`src/rtl/i2c_xfer_sequencer.sv`:
```
// SFR-mapped I2C transaction sequencer: turns firmware address/length/direction
// into START/addr/data/STOP commands for the byte engine, with TX/RX byte FIFOs.
module i2c_xfer_sequencer #(
   parameter int unsigned FIFO_DEPTH = 4,
   parameter logic [7:0]  SFR_BASE   = 8'h9A
) (
   input  logic       clk,
   input  logic       rst_in_n,
   input  logic       sfr_wr,
   input  logic       sfr_rd,
   input  logic [7:0] sfr_addr,
   input  logic [7:0] sfr_data_out,
   output logic [7:0] sfr_data_in,
   output logic       eng_req,
   output logic [1:0] eng_cmd,
   output logic [7:0] eng_wdata,
   output logic       eng_ack_last,
   input  logic       eng_done,
   input  logic [7:0] eng_rdata,
   input  logic       eng_nack,
   output logic       irq
);

   localparam int unsigned AW = (FIFO_DEPTH > 2) ? $clog2(FIFO_DEPTH) : 1;
   localparam int unsigned CW = AW + 1;
   localparam logic [CW-1:0] FULL = CW'(FIFO_DEPTH);

   localparam logic [7:0] A_CTRL   = SFR_BASE;
   localparam logic [7:0] A_STATUS = SFR_BASE + 8'd1;
   localparam logic [7:0] A_TXDATA = SFR_BASE + 8'd2;
   localparam logic [7:0] A_RXDATA = SFR_BASE + 8'd3;
   localparam logic [7:0] A_SADDR  = SFR_BASE + 8'd4;
   localparam logic [7:0] A_LEN    = SFR_BASE + 8'd5;

   localparam logic [1:0] CMD_START = 2'b00;
   localparam logic [1:0] CMD_WRITE = 2'b01;
   localparam logic [1:0] CMD_READ  = 2'b10;
   localparam logic [1:0] CMD_STOP  = 2'b11;

   localparam logic [2:0] S_IDLE    = 3'd0;
   localparam logic [2:0] S_START   = 3'd1;
   localparam logic [2:0] S_ADDR    = 3'd2;
   localparam logic [2:0] S_WR      = 3'd3;
   localparam logic [2:0] S_WAIT_TX = 3'd4;
   localparam logic [2:0] S_RD      = 3'd5;
   localparam logic [2:0] S_WAIT_RX = 3'd6;
   localparam logic [2:0] S_STOP    = 3'd7;

   logic [2:0]    state, state_nx;
   logic          busy, busy_nx, done, done_nx, nack, nack_nx, tx_ovf, tx_ovf_nx;
   logic          abort_pend, abort_pend_nx, irq_en, irq_en_nx, irq_nx;
   logic [6:0]    saddr, saddr_nx, w_saddr, w_saddr_nx;
   logic [3:0]    len, len_nx, n, n_nx;
   logic          w_rnw, w_rnw_nx;
   logic          req_nx, ack_nx;
   logic [1:0]    cmd_nx;
   logic [7:0]    wdata_nx;
   logic [7:0]    tx_mem [FIFO_DEPTH];
   logic [7:0]    rx_mem [FIFO_DEPTH];
   logic [AW-1:0] tx_wp, tx_wp_nx, tx_rp, tx_rp_nx, rx_wp, rx_wp_nx, rx_rp, rx_rp_nx;
   logic [CW-1:0] tx_cnt, tx_cnt_nx, rx_cnt, rx_cnt_nx;
   logic          tx_pop, tx_push, rx_push, rx_push_ok, flush;
   logic          go_stop, go_wr, go_rd;

   logic ctrl_wr, go, abort, abort_any, tx_wr, rx_pop, status_rd;
   assign ctrl_wr   = sfr_wr && (sfr_addr == A_CTRL);
   assign go        = ctrl_wr && sfr_data_out[0];
   assign abort     = ctrl_wr && sfr_data_out[7];
   assign abort_any = abort || abort_pend;
   assign tx_wr     = sfr_wr && (sfr_addr == A_TXDATA);
   assign rx_pop    = sfr_rd && (sfr_addr == A_RXDATA) && (rx_cnt != '0);
   assign status_rd = sfr_rd && (sfr_addr == A_STATUS);

   // SFR read mux
   always_comb begin
      sfr_data_in = 8'h00;
      case (sfr_addr)
         A_STATUS: sfr_data_in = {2'b00, tx_ovf, rx_cnt != '0, tx_cnt == '0, nack, done, busy};
         A_RXDATA: sfr_data_in = (rx_cnt != '0) ? rx_mem[rx_rp] : 8'h00;
         A_SADDR:  sfr_data_in = {1'b0, saddr};
         A_LEN:    sfr_data_in = {4'h0, len};
         default:  sfr_data_in = 8'h00;
      endcase
   end

   // Next-state, command issue and FIFO bookkeeping
   always_comb begin
      state_nx      = state;
      busy_nx       = busy;
      done_nx       = done & ~status_rd;
      nack_nx       = nack & ~status_rd;
      tx_ovf_nx     = tx_ovf & ~status_rd;
      abort_pend_nx = abort_pend | (abort & busy);
      irq_en_nx     = ctrl_wr ? sfr_data_out[3] : irq_en;
      saddr_nx      = (sfr_wr && sfr_addr == A_SADDR) ? sfr_data_out[6:0] : saddr;
      len_nx        = (sfr_wr && sfr_addr == A_LEN) ? sfr_data_out[3:0] : len;
      w_saddr_nx    = w_saddr;
      w_rnw_nx      = w_rnw;
      n_nx          = n;
      req_nx        = 1'b0;
      cmd_nx        = eng_cmd;
      wdata_nx      = eng_wdata;
      ack_nx        = eng_ack_last;
      tx_pop        = 1'b0;
      tx_push       = 1'b0;
      rx_push       = 1'b0;
      rx_push_ok    = 1'b0;
      flush         = 1'b0;
      go_stop       = 1'b0;
      go_wr         = 1'b0;
      go_rd         = 1'b0;

      case (state)
         S_IDLE: begin
            if (abort) begin
               flush = 1'b1;
            end else if (go) begin
               w_saddr_nx = saddr;
               w_rnw_nx   = sfr_data_out[1];
               n_nx       = len;
               busy_nx    = 1'b1;
               state_nx   = S_START;
               req_nx     = 1'b1;
               cmd_nx     = CMD_START;
               ack_nx     = 1'b0;
            end
         end
         S_START: begin
            if (eng_done) begin
               if (abort_any) begin
                  go_stop = 1'b1;
               end else begin
                  state_nx = S_ADDR;
                  req_nx   = 1'b1;
                  cmd_nx   = CMD_WRITE;
                  wdata_nx = {w_saddr, w_rnw};
                  ack_nx   = 1'b0;
               end
            end
         end
         S_ADDR: begin
            if (eng_done) begin
               if (eng_nack) nack_nx = 1'b1;
               if (eng_nack || n == 4'd0 || abort_any) go_stop = 1'b1;
               else if (w_rnw)                         go_rd   = 1'b1;
               else                                    go_wr   = 1'b1;
            end
         end
         S_WR: begin
            if (eng_done) begin
               if (eng_nack) begin
                  nack_nx = 1'b1;
                  go_stop = 1'b1;
               end else begin
                  n_nx = n - 4'd1;
                  if (n_nx == 4'd0 || abort_any) go_stop = 1'b1;
                  else                           go_wr   = 1'b1;
               end
            end
         end
         S_WAIT_TX: begin
            if (abort_any) go_stop = 1'b1;
            else           go_wr   = 1'b1;
         end
         S_RD: begin
            if (eng_done) begin
               rx_push = 1'b1;
               n_nx    = n - 4'd1;
               if (n_nx == 4'd0 || abort_any) go_stop = 1'b1;
               else                           go_rd   = 1'b1;
            end
         end
         S_WAIT_RX: begin
            if (abort_any) go_stop = 1'b1;
            else           go_rd   = 1'b1;
         end
         S_STOP: begin
            if (eng_done) begin
               busy_nx       = 1'b0;
               done_nx       = 1'b1;
               state_nx      = S_IDLE;
               flush         = abort_any;
               abort_pend_nx = 1'b0;
            end
         end
         default: state_nx = S_IDLE;
      endcase

      // RX side resolved first: a READ is only issued if its byte will have room
      rx_push_ok = rx_push && !flush && ((rx_cnt != FULL) || rx_pop);
      rx_cnt_nx  = flush ? '0 : CW'(rx_cnt + CW'(rx_push_ok) - CW'(rx_pop));
      rx_wp_nx   = flush ? '0 : (rx_push_ok ? AW'(rx_wp + AW'(1)) : rx_wp);
      rx_rp_nx   = flush ? '0 : (rx_pop ? AW'(rx_rp + AW'(1)) : rx_rp);

      if (go_stop) begin
         state_nx = S_STOP;
         req_nx   = 1'b1;
         cmd_nx   = CMD_STOP;
         ack_nx   = 1'b0;
      end else if (go_wr) begin
         if (tx_cnt == '0) begin
            state_nx = S_WAIT_TX;
         end else begin
            tx_pop   = 1'b1;
            state_nx = S_WR;
            req_nx   = 1'b1;
            cmd_nx   = CMD_WRITE;
            wdata_nx = tx_mem[tx_rp];
            ack_nx   = 1'b0;
         end
      end else if (go_rd) begin
         if (rx_cnt_nx == FULL) begin
            state_nx = S_WAIT_RX;
         end else begin
            state_nx = S_RD;
            req_nx   = 1'b1;
            cmd_nx   = CMD_READ;
            ack_nx   = (n_nx == 4'd1);
         end
      end

      tx_push = tx_wr && !flush && ((tx_cnt != FULL) || tx_pop);
      if (tx_wr && !flush && !tx_push) tx_ovf_nx = 1'b1;
      tx_cnt_nx = flush ? '0 : CW'(tx_cnt + CW'(tx_push) - CW'(tx_pop));
      tx_wp_nx  = flush ? '0 : (tx_push ? AW'(tx_wp + AW'(1)) : tx_wp);
      tx_rp_nx  = flush ? '0 : (tx_pop ? AW'(tx_rp + AW'(1)) : tx_rp);

      irq_nx = done_nx & irq_en_nx;
   end

   always_ff @(posedge clk or negedge rst_in_n) begin
      if (!rst_in_n) begin
         state        <= S_IDLE;
         busy         <= 1'b0;
         done         <= 1'b0;
         nack         <= 1'b0;
         tx_ovf       <= 1'b0;
         abort_pend   <= 1'b0;
         irq_en       <= 1'b0;
         saddr        <= '0;
         len          <= '0;
         w_saddr      <= '0;
         w_rnw        <= 1'b0;
         n            <= '0;
         eng_req      <= 1'b0;
         eng_cmd      <= CMD_START;
         eng_wdata    <= 8'h00;
         eng_ack_last <= 1'b0;
         irq          <= 1'b0;
         tx_wp        <= '0;
         tx_rp        <= '0;
         tx_cnt       <= '0;
         rx_wp        <= '0;
         rx_rp        <= '0;
         rx_cnt       <= '0;
      end else begin
         state        <= state_nx;
         busy         <= busy_nx;
         done         <= done_nx;
         nack         <= nack_nx;
         tx_ovf       <= tx_ovf_nx;
         abort_pend   <= abort_pend_nx;
         irq_en       <= irq_en_nx;
         saddr        <= saddr_nx;
         len          <= len_nx;
         w_saddr      <= w_saddr_nx;
         w_rnw        <= w_rnw_nx;
         n            <= n_nx;
         eng_req      <= req_nx;
         eng_cmd      <= cmd_nx;
         eng_wdata    <= wdata_nx;
         eng_ack_last <= ack_nx;
         irq          <= irq_nx;
         tx_wp        <= tx_wp_nx;
         tx_rp        <= tx_rp_nx;
         tx_cnt       <= tx_cnt_nx;
         rx_wp        <= rx_wp_nx;
         rx_rp        <= rx_rp_nx;
         rx_cnt       <= rx_cnt_nx;
      end
   end

   // FIFO storage needs no reset; occupancy is tracked by the counters
   always_ff @(posedge clk) begin
      if (tx_push)    tx_mem[tx_wp] <= sfr_data_out;
      if (rx_push_ok) rx_mem[rx_wp] <= eng_rdata;
   end

endmodule

```
`config.mk`:
```
export PLATFORM = asap7
export DESIGN_NAME = i2c_xfer_sequencer
export DESIGN_NICKNAME = d
export VERILOG_FILES = /design/src/rtl/i2c_xfer_sequencer.sv
export SDC_FILE = /design/constraint.sdc
export NUM_CORES = 1
export LEC_CHECK = 0
export BUFFER_PORTS_ARGS = -buffer_cell BUFx2_ASAP7_75t_R
export CAP_MARGIN = 15
export CORE_MARGIN = 1
export CORE_UTILIZATION = 40
export CORNER = TC
export DETAILED_ROUTE_END_ITERATION = 16
export HOLD_SLACK_MARGIN = 6.0
export PLACE_DENSITY = 0.62
export SLEW_MARGIN = 20
export SYNTH_ARGS = -nofsm -noshare
export SYNTH_HDL_FRONTEND = slang
export SYNTH_SLANG_ARGS = --single-unit
```
`constraint.sdc`:
```
# times in ps, capacitances in fF
create_clock -name clk -period 985 [get_ports clk]
set_input_delay 147.75 -clock clk [delete_from_list [all_inputs] [get_ports clk]]
set_output_delay 147.75 -clock clk [all_outputs]
set_load 2 [all_outputs]
```
==> reports/metrics.yaml, run 1 <==
status: "finished, final reports clean"
clk_path_buf_depth: 2
setup_tns_ps: 0
leakagePower_nw: 90.00
peakVddDrop_uv: 1590
start_util_pct: 40.33
cp_data_arrival_time_ps: 639
final_cells: 950
ys_seq_area_share_pct: 42.80
postCtsHoldBufs: 0
placedInstanceArea_um2: 103.0
die_height_um: 17.48
yosys_warnings: 1
switching_share_pct: 32.83
path_buf_inv: 1
vias: 6789
first_iter_violations: 157
critical_path_depth: 11
cts_resized: 0
num_antenna_cells: 0
max_freq_ghz: 1.727
async_flop_share_pct: 47.97
synth_cell_type_count: 37
cpLargestDelayFamily: "simple AND/OR/NAND/NOR gates"
syn_inst: 728
slowest_stage: "AO32x1"
cts_made_buffers: 17
p_seq_share_pct: 36.0
pwr_density_cell_nw_per_um2: 6277
drv_slew: 0
ff2ff_path_depth: 11
grt_use_total_pct: 8.261
p_sw_mw: 0.2255
worstHoldPathType: "register to register"
fillCellCount: 1265
worst_setup_path_end_kind: "register"
hold_ws_ps: 65.25
synthToLayoutAreaGrowth_pct: 14.14
p_int_mw: 0.4612
clock-skew-final_ps: 5.537
required_ps: 1045
grt_overflow_total: 0
fin_crit_ps: 579.0
fin_crit_sh_pct: 58.78
synth_flop_cell: "DFFHQNx1"
dp_cells: 918
clock_sinks: 123
cts_root_buffer: "BUFx4"
routed_wl_um: 2028
avgRoutedWirePerCell_um: 2.135
dieArea_um2: 305.6
cp_max_fo: 16
max-slew-margin-rel_pct: 39.35
final_cell_mix: "114 x NAND2x1, 94 x INVx1, 70 x OA21x2"
cts_setup_buffers: 0
antenna_left: 0
layout_commonest_cell: "NAND2x1"
path_clk_slew_ps: 15
start_kind: "register"
grt_pass1_wl_um: 3158
total_power_mw: 0.6868
max_cap_viol_count: 0
dp_hpwl_um: 1441
port_buffers: 50
dieWidth_um: 17.48
cts_tree: "done"
coreArea_um2: 237.7
path_cells: "INVx1 > AND3x1 > AO32x1 > OR5x1 > NOR3x1 > NOR3x1 > OR2x2 > FAx1 > XNOR2x2 > XNOR2x2 > NOR2x1"
worst_slew_pin_slew_ps: 194.1
syn-mean-instance-area_um2: 0.1317
setup_viol: 0
drive_gt1_share_pct: 27.63
dr.pass1.iters: 4
finalHoldViolCount: 0
clock_latency_ps: 85
remaining_drc_errors: 0
grt_max_degree: 60
htree_num_levels: 4
rsz0062_at_grt: "no"
io_pins: 51
design_area_um2: 109.4
ys_ff_latch: 123
row_count: 57
grt_pass1_vias: 5911
final_nets: 854
hold_depth: 2
viasPerCell: 7.146
power_frac_comb_pct: 35.5
crit_type: "register to register"
p_clk_share_pct: 28.5
place_congestion: 0.5616
synth_area_um2: 95.86
slowest_delay_ps: 100
==> power by group through the flow <==
stage	clock network, mW	registers, mW	logic, mW
6_report	0.196	0.247	0.243
3_3_place_gp	0	0.251	0.243
4_1_cts	0.198	0.247	0.244
5_1_grt	0.202	0.250	0.256
2_1_floorplan	0	0.236	0.227
3_5_place_dp	0	0.251	0.244
==> metrics by stage <==
step	utilization, %	setup WS (ps)
after floorplan	-	462.5
after global placement	43.32	343.8
after detailed placement	43.32	336.7
after CTS	46.04	405.6
after global routing	46.04	386.6
final	46.04	406.0
==> cells by family (layout without fill, tap and decap cells) <==
kind of cell,count (synthesis),after routing,synth area share [%]
and+or+nand+nor,253,253,24.27
AOI/OAI and AO/OA,214,214,24.43
buffers and inverters,129,179,7.072
DFF,123,123,42.80
xor gates and xnor gates,7,7,1.171
adders and majority gates,1,1,0.2129
other,1,59,0.04563
==> area by class of cell <==
cell class	count	area [um2]	share of cell area, %
multi-input cells	475	48.01	43.88
flip-flops and latches	123	41.03	37.49
clock buffers	28	6.109	5.583
inverters	94	4.112	3.757
repair buffers	53	3.907	3.571
well taps	114	3.324	3.038
tie cells	59	2.581	2.358
clock inverters	4	0.3499	0.3198
==> tightest hold or removal path, cell delays in order, from the launching register on <==
cell,delay (ps)
DFFHQNx1,48
INVx1,10
AO21x1,21
==> registers in the layout, summed over array words and instances (netlist names), 3 cells and up <==
name / flops
state: 3
rx_mem: 32
eng_wdata: 8
saddr: 7
w_saddr: 7
rx_cnt: 3
n: 4
tx_cnt: 3
len: 4
tx_mem: 32
==> worst paths after layout <==
| kind | start | endpoint | slack, ps |
|---|---|---|---|
| max in group asynchronous | rst_in_n | saddr[5] | 826 |
| worst min-delay path | rx_mem[0][0] | rx_mem[0][0] | 65 |
| worst max register to register | state[1] | tx_cnt[2] | 406 |
| min in group asynchronous | rst_in_n | n[3] | 104 |
| worst max-delay path | state[1] | tx_cnt[2] | 406 |
| worst min register to register | rx_mem[0][0] | rx_mem[0][0] | 65 |
==> layer usage <==
metal / track usage (%) / routed length [um] / up-vias / part of all wire (%)
M3: 15.79 / 956 / 333 / 47
M5: 2.319 / 44 / 0 / 2.2
M7: 0 / 0 / - / 0
M4: 2.241 / 162 / 38 / 8.0
M2: 20.17 / 865 / 3803 / 43
M6: 0 / 0 / 0 / 0
M1: - / - / 2615 / -
==> Yosys cell counts (all sizes together), types with 11 or more instances <==
master | n | area, um2
AND2 | 20 | 1.808
AND3 | 27 | 2.362
AND4 | 11 | 1.123
AO21 | 61 | 5.351
AO221 | 11 | 1.604
AOI21 | 11 | 1.283
BUF | 35 | 2.668
DFFASRHQN | 59 | 22.37
DFFHQN | 64 | 18.66
INV | 94 | 4.112
NAND2 | 114 | 9.973
NOR2 | 34 | 2.974
OA21 | 70 | 7.144
OA211 | 34 | 3.966
OR3 | 16 | 1.400
Power figures use the tool's default switching activity.
==> run 2: changes to the inputs <==
--- a/config.mk
+++ b/config.mk
@@ -12,7 +12,7 @@
 export CORNER = TC
 export DETAILED_ROUTE_END_ITERATION = 16
 export HOLD_SLACK_MARGIN = 6.0
-export PLACE_DENSITY = 0.62
+export PLACE_DENSITY = 0.64
 export SLEW_MARGIN = 20
 export SYNTH_ARGS = -nofsm -noshare
 export SYNTH_HDL_FRONTEND = slang
==> constraint.sdc (replaced) <==
# times in ps, capacitances in fF
create_clock -name clk -period 490 [get_ports clk]
set_input_delay 73.5 -clock clk [delete_from_list [all_inputs] [get_ports clk]]
set_output_delay 73.5 -clock clk [all_outputs]
set_load 2 [all_outputs]
==> run 2 against run 1 <==
Net effect: critical path depth fell by 5; first-iteration DRC count rose by 7.0%; global-route usage fell by 0.28 points; total power rose by 91%; combinational power rose by 110%; sequential power rose by 95%; via count rose by 0.37%; sequential share of layout area rose by 0.070 points; design area fell by 0.19%; worst setup slack got worse by 350 ps; clock power rose by 59%.
==> reports/metrics.yaml, run 2 (same netlist as run 1, synthesis figures left out) <==
dieArea_um2: 305.6  # unchanged
routed_wl_um: 1970  # was 2028 um
drive_gt1_share_pct: 28.57  # was 27.63%
dr_wl_m3_um: 973  # was 956 um
worstHoldPathType: "input port to register"  # was register to register
grt_pass1_vias: 6078  # was 5911
dieWidth_um: 17.48  # unchanged
cp_data_arrival_time_ps: 364  # was 639 ps
reg_top3: "rx_mem (32), tx_mem (32), eng_wdata (8)"  # unchanged
first_iter_violations: 168  # was 157
worst_setup_path_end_kind: "output port"  # was register
final_nets: 865  # was 854
max_cap_viol_count: 0  # unchanged
start_util_pct: 40.33  # unchanged
grt_max_degree: 44  # was 60
cts_tree: "done"  # unchanged
avgRoutedWirePerCell_um: 2.050  # was 2.135 um
fin_ws_ps: 52.48  # was 406.0 ps
dr.pass1.iters: 4  # unchanged
setup_viol: 0  # unchanged
fillCellCount: 1219  # was 1265
peakVddDrop_uv: 2971  # was 1590 uV
leakagePower_nw: 89.37  # was 90.00 nW
grt_use_total_pct: 7.977  # was 8.261%
remaining_drc_errors: 0  # unchanged
status: "finished, final reports clean"  # unchanged
total_power_mw: 1.311  # was 0.6868 mW
num_antenna_cells: 0  # unchanged
required_ps: 417  # was 1045 ps
wl_m2_um: 799  # was 865 um
row_count: 57  # unchanged
io_pins: 51  # unchanged
coreArea_um2: 237.7  # unchanged
pwr_density_cell_nw_per_um2: 12010  # was 6277 nW/um2
dp_hpwl_um: 1464  # was 1441 um
crit_type: "register to output port"  # was register to register
start_kind: "register"  # unchanged
htree_num_levels: 4  # unchanged
postCtsHoldBufs: 0  # unchanged
clock-skew-final_ps: 4.946  # was 5.537 ps
cp_max_fo: 20  # was 16
hold_ws_ps: 18.05  # was 65.25 ps
viasPerCell: 7.091  # was 7.146
multi_input_area_um2: 48.01  # unchanged
clock_latency_ps: 83  # was 85 ps
fin_crit_sh_pct: 89.29
die_height_um: 17.48  # unchanged
cts_made_buffers: 17  # unchanged
layout_commonest_cell: "NAND2x1"  # unchanged
cts_setup_buffers: 0  # unchanged
register_area_um2: 41.03  # unchanged
setup_tns_ps: 0  # unchanged
place_congestion: 0.5742  # was 0.5616
clk_path_buf_depth: 2  # unchanged
final_cell_mix: "114 x NAND2x1, 94 x INVx1, 70 x OA21x2"  # unchanged
fin_crit_ps: 437.5
grt_overflow_total: 0  # unchanged
drv_slew: 0  # unchanged
grt_pass1_wl_um: 3093  # was 3158 um
clock_sinks: 123  # unchanged
finalHoldViolCount: 0  # unchanged
rsz0062_at_grt: "no"  # unchanged
m4_length_um: 154  # was 162 um
antenna_left: 0  # unchanged
max-slew-margin-rel_pct: 40.14  # was 39.35%
worst_slew_pin_slew_ps: 191.5  # was 194.1 ps
synthToLayoutAreaGrowth_pct: 13.93  # was 14.14%
max_freq_ghz: 2.286
place_ws_ps: 49.41  # was 336.7 ps
vias: 6814  # was 6789
final_util_pct: 45.95  # was 46.04%
cts_resized: 0  # unchanged
cts_root_buffer: "BUFx4"  # unchanged
path_clk_slew_ps: 15  # about the same
port_buffers: 50  # unchanged
run 2: changes by cell type in the layout (fill, tap and decap cells not counted), moves of 2 or more:
cell / change
BUFx10: -2
BUFx24: -4
BUFx3: +10
BUFx4f: -2
BUFx8: +2
INVx3: +2
INVx5: +3
run 2: per-stage QoR:
| step | std cells | area, um2 |
|---|---|---|
| after floorplan | 786 | 98.40 |
| after global placement | 929 | 104.0 |
| after detailed placement | 929 | 104.0 |
| after CTS | 961 | 109.2 |
| after global routing | 961 | 109.2 |
| final | 961 | 109.2 |
run 2: area by class of cell:
class / count / share of cell area [%]
multi-input cells: 475 / 43.96
flip-flops and latches: 123 / 37.56
inverters: 94 / 3.765
clock inverters: 11 / 1.135
well taps: 114 / 3.044
clock buffers: 21 / 3.658
tie cells: 59 / 2.363
repair buffers: 64 / 4.512
run 2: worst paths after layout:
check / start / to / slack, ps / depth (start not counted)
setup / recovery: rx_rp[0] / sfr_data_in[5] / 52 / 6
hold / removal: eng_rdata[0] / rx_mem[2][0] / 18 / 2
setup reg to reg: state[2] / tx_cnt[2] / 59 / 12
hold reg to reg: tx_mem[3][4] / tx_mem[3][4] / 65 / 2
max in group asynchronous: rst_in_n / tx_ovf / 349 / 2
min in group asynchronous: rst_in_n / n[0] / 24 / 1
run 2: metal layers:
| metal | GRT usage, % | vias to the layer above | share of wire [%] |
|---|---|---|---|
| M7 | 0 | - | 0 |
| M6 | 0 | 0 | 0 |
| M5 | 1.893 | 0 | 2.1 |
| M4 | 1.983 | 51 | 7.8 |
| M3 | 16.11 | 336 | 49 |
| M2 | 18.90 | 3790 | 41 |
| M1 | - | 2637 | - |
run 2: where the power goes:
group / switching [mW] / internal, mW
registers: 0.0627 / 0.419
clock network: 0.134 / 0.178
logic: 0.264 / 0.254
total: 0.461 / 0.851
run 2: worst max-delay path, stage by stage, from the launching register on:
cell	delay, ps
DFFASRHQNx1	112
BUFx6f	47
NAND2x1	11
OA211x2	36
AO21x1	23
AO21x1	23
BUFx2	23
==> run 3: changes to the inputs <==
--- a/config.mk
+++ b/config.mk
@@ -7,11 +7,12 @@
 export LEC_CHECK = 0
 export BUFFER_PORTS_ARGS = -buffer_cell BUFx2_ASAP7_75t_R
 export CAP_MARGIN = 15
-export CORE_MARGIN = 1
+export CORE_MARGIN = 1.5
 export CORE_UTILIZATION = 40
 export CORNER = TC
 export DETAILED_ROUTE_END_ITERATION = 16
 export HOLD_SLACK_MARGIN = 6.0
+export MAX_ROUTING_LAYER = M5
 export PLACE_DENSITY = 0.64
 export SLEW_MARGIN = 20
 export SYNTH_ARGS = -nofsm -noshare
==> run 3 against run 2 <==
Net effect: count of clock-buffer cells in the layout is the same; die area grew 12%; hold slack lost 5.4 ps; non-clock buffer count is the same; clock skew grew 2.1 ps; sequential share of layout area grew 0.065 points; clock power grew 3%.
==> reports/metrics.yaml, run 3 (same netlist as run 1, synthesis figures left out) <==
peakVddDrop_uv: 3694  # was 2971 uV
num_antenna_cells: 0  # unchanged
start_kind: "register"  # unchanged
fin_crit_ps: 429.9  # was 437.5 ps
place_congestion: 0.5907  # was 0.5742
dp_cells: 927  # was 929
grt_pass1_wl_um: 3158  # was 3093 um
fillCellCount: 1236  # was 1219
grt_use_total_pct: 9.439  # was 7.977%
drive_gt1_share_pct: 28.57  # unchanged
routed_wl_um: 2034  # was 1970 um
cts_setup_buffers: 0  # unchanged
dieWidth_um: 18.48  # was 17.48 um
required_ps: 417  # about the same
io_pins: 51  # unchanged
max_cap_viol_count: 0  # unchanged
rsz0062_at_grt: "no"  # unchanged
die_height_um: 18.48  # was 17.48 um
antenna_left: 0  # unchanged
dp_hpwl_um: 1511  # was 1464 um
clock_sinks: 123  # unchanged
leakagePower_nw: 89.51  # was 89.37 nW
setup_viol: 0  # unchanged
finalHoldViolCount: 0  # unchanged
coreArea_um2: 233.5  # was 237.7 um2
setup_tns_ps: 0  # unchanged
clk_path_buf_depth: 2  # unchanged
m4_length_um: 156  # was 154 um
cp_data_arrival_time_ps: 356  # was 364 ps
fin_crit_sh_pct: 87.74  # was 89.29%
start_util_pct: 41.05  # was 40.33%
clock_latency_ps: 86  # was 83 ps
dr.pass1.iters: 4  # unchanged
total_power_mw: 1.317  # was 1.311 mW
final_nets: 865  # unchanged
first_iter_violations: 127  # was 168
viasPerCell: 7.033  # was 7.091
grt_max_degree: 35  # was 44
layout_commonest_cell: "NAND2x1"  # unchanged
wl_m2_um: 878  # was 799 um
final_util_pct: 46.69  # was 45.95%
crit_type: "register to output port"  # unchanged
dr_wl_m3_um: 955  # was 973 um
worstHoldPathType: "input port to async pin"  # was input port to register
avgRoutedWirePerCell_um: 2.121  # was 2.050 um
status: "finished, final reports clean"  # unchanged
synthToLayoutAreaGrowth_pct: 13.73  # was 13.93%
cp_max_fo: 9  # was 20
drv_slew: 0  # unchanged
hold_ws_ps: 12.68  # was 18.05 ps
final_cell_mix: "114 x NAND2x1, 94 x INVx1, 70 x OA21x2"  # unchanged
worst_setup_path_end_kind: "output port"  # unchanged
port_buffers: 50  # unchanged
htree_num_levels: 4  # unchanged
postCtsHoldBufs: 0  # unchanged
cts_resized: 0  # unchanged
grt_pass1_vias: 6016  # was 6078
clock-skew-final_ps: 7.053  # was 4.946 ps
row_count: 56  # was 57
reg_top3: "rx_mem (32), tx_mem (32), eng_wdata (8)"  # unchanged
path_clk_slew_ps: 15  # about the same
grt_overflow_total: 0  # unchanged
dieArea_um2: 341.5  # was 305.6 um2
max_freq_ghz: 2.326  # was 2.286 GHz
worst_slew_pin_slew_ps: 171.6  # was 191.5 ps
cts_tree: "done"  # unchanged
cts_made_buffers: 17  # unchanged
pwr_density_cell_nw_per_um2: 12080  # was 12010 nW/um2
cts_root_buffer: "BUFx4"  # unchanged
max-slew-margin-rel_pct: 46.37  # was 40.14%
remaining_drc_errors: 0  # unchanged
final_cells: 959  # was 961
vias: 6745  # was 6814
run 3: report_power, final:
group          internal (mW)  switching [mW]  leakage [nW]
Clock                  0.186           0.135          7.39
Sequential             0.419          0.0685          24.3
Combinational          0.252           0.257          57.8
Total                  0.857           0.460          89.5
run 3: cell type report:
type / count / area (um2) / area share, %
well taps: 112 / 3.266 / 2.995
repair buffers: 64 / 4.870 / 4.466
multi-input cells: 475 / 48.01 / 44.04
tie cells: 59 / 2.581 / 2.367
clock inverters: 11 / 1.006 / 0.9227
flip-flops and latches: 123 / 41.03 / 37.63
clock buffers: 21 / 4.155 / 3.811
inverters: 94 / 4.112 / 3.771
run 3: worst max-delay path: stages, from the launching register on:
cell and delay, ps:
DFFASRHQNx1 90, INVx1 47, OA211x2 53, AO21x1 25, AO221x1 31, BUFx2 24
run 3: per-layer routing:
| metal | vias to the layer above | part of all wire, % | global-route usage (%) |
|---|---|---|---|
| M2 | 3714 | 43 | 18.07 |
| M4 | 39 | 7.7 | 1.956 |
| M6 | 0 | 0 | - |
| M5 | 0 | 2.2 | 1.698 |
| M3 | 355 | 47 | 13.75 |
| M7 | - | 0 | - |
| M1 | 2637 | - | - |
run 3: worst paths after layout:
| path | from | endpoint | slack (ps) | cells past startpoint |
|---|---|---|---|---|
| hold / removal | rst_in_n | tx_rp[1] | 13 | 1 |
| setup / recovery | rx_rp[1] | sfr_data_in[4] | 60 | 5 |
| min in group clk | eng_rdata[7] | rx_mem[2][7] | 17 | 2 |
| hold reg to reg | rx_mem[3][2] | rx_mem[3][2] | 65 | 2 |
| setup reg to reg | state[0] | tx_cnt[2] | 60 | 12 |
| max in group asynchronous | rst_in_n | eng_cmd[1] | 371 | 2 |
run 3: metrics by stage:
stage	worst slack [ps]	instance area (um2)
global placement	54.44	103.9
global route	42.15	109.0
finish	60.08	109.0
detailed placement	49.53	103.9
floorplan	39.57	98.40
CTS	54.25	109.0
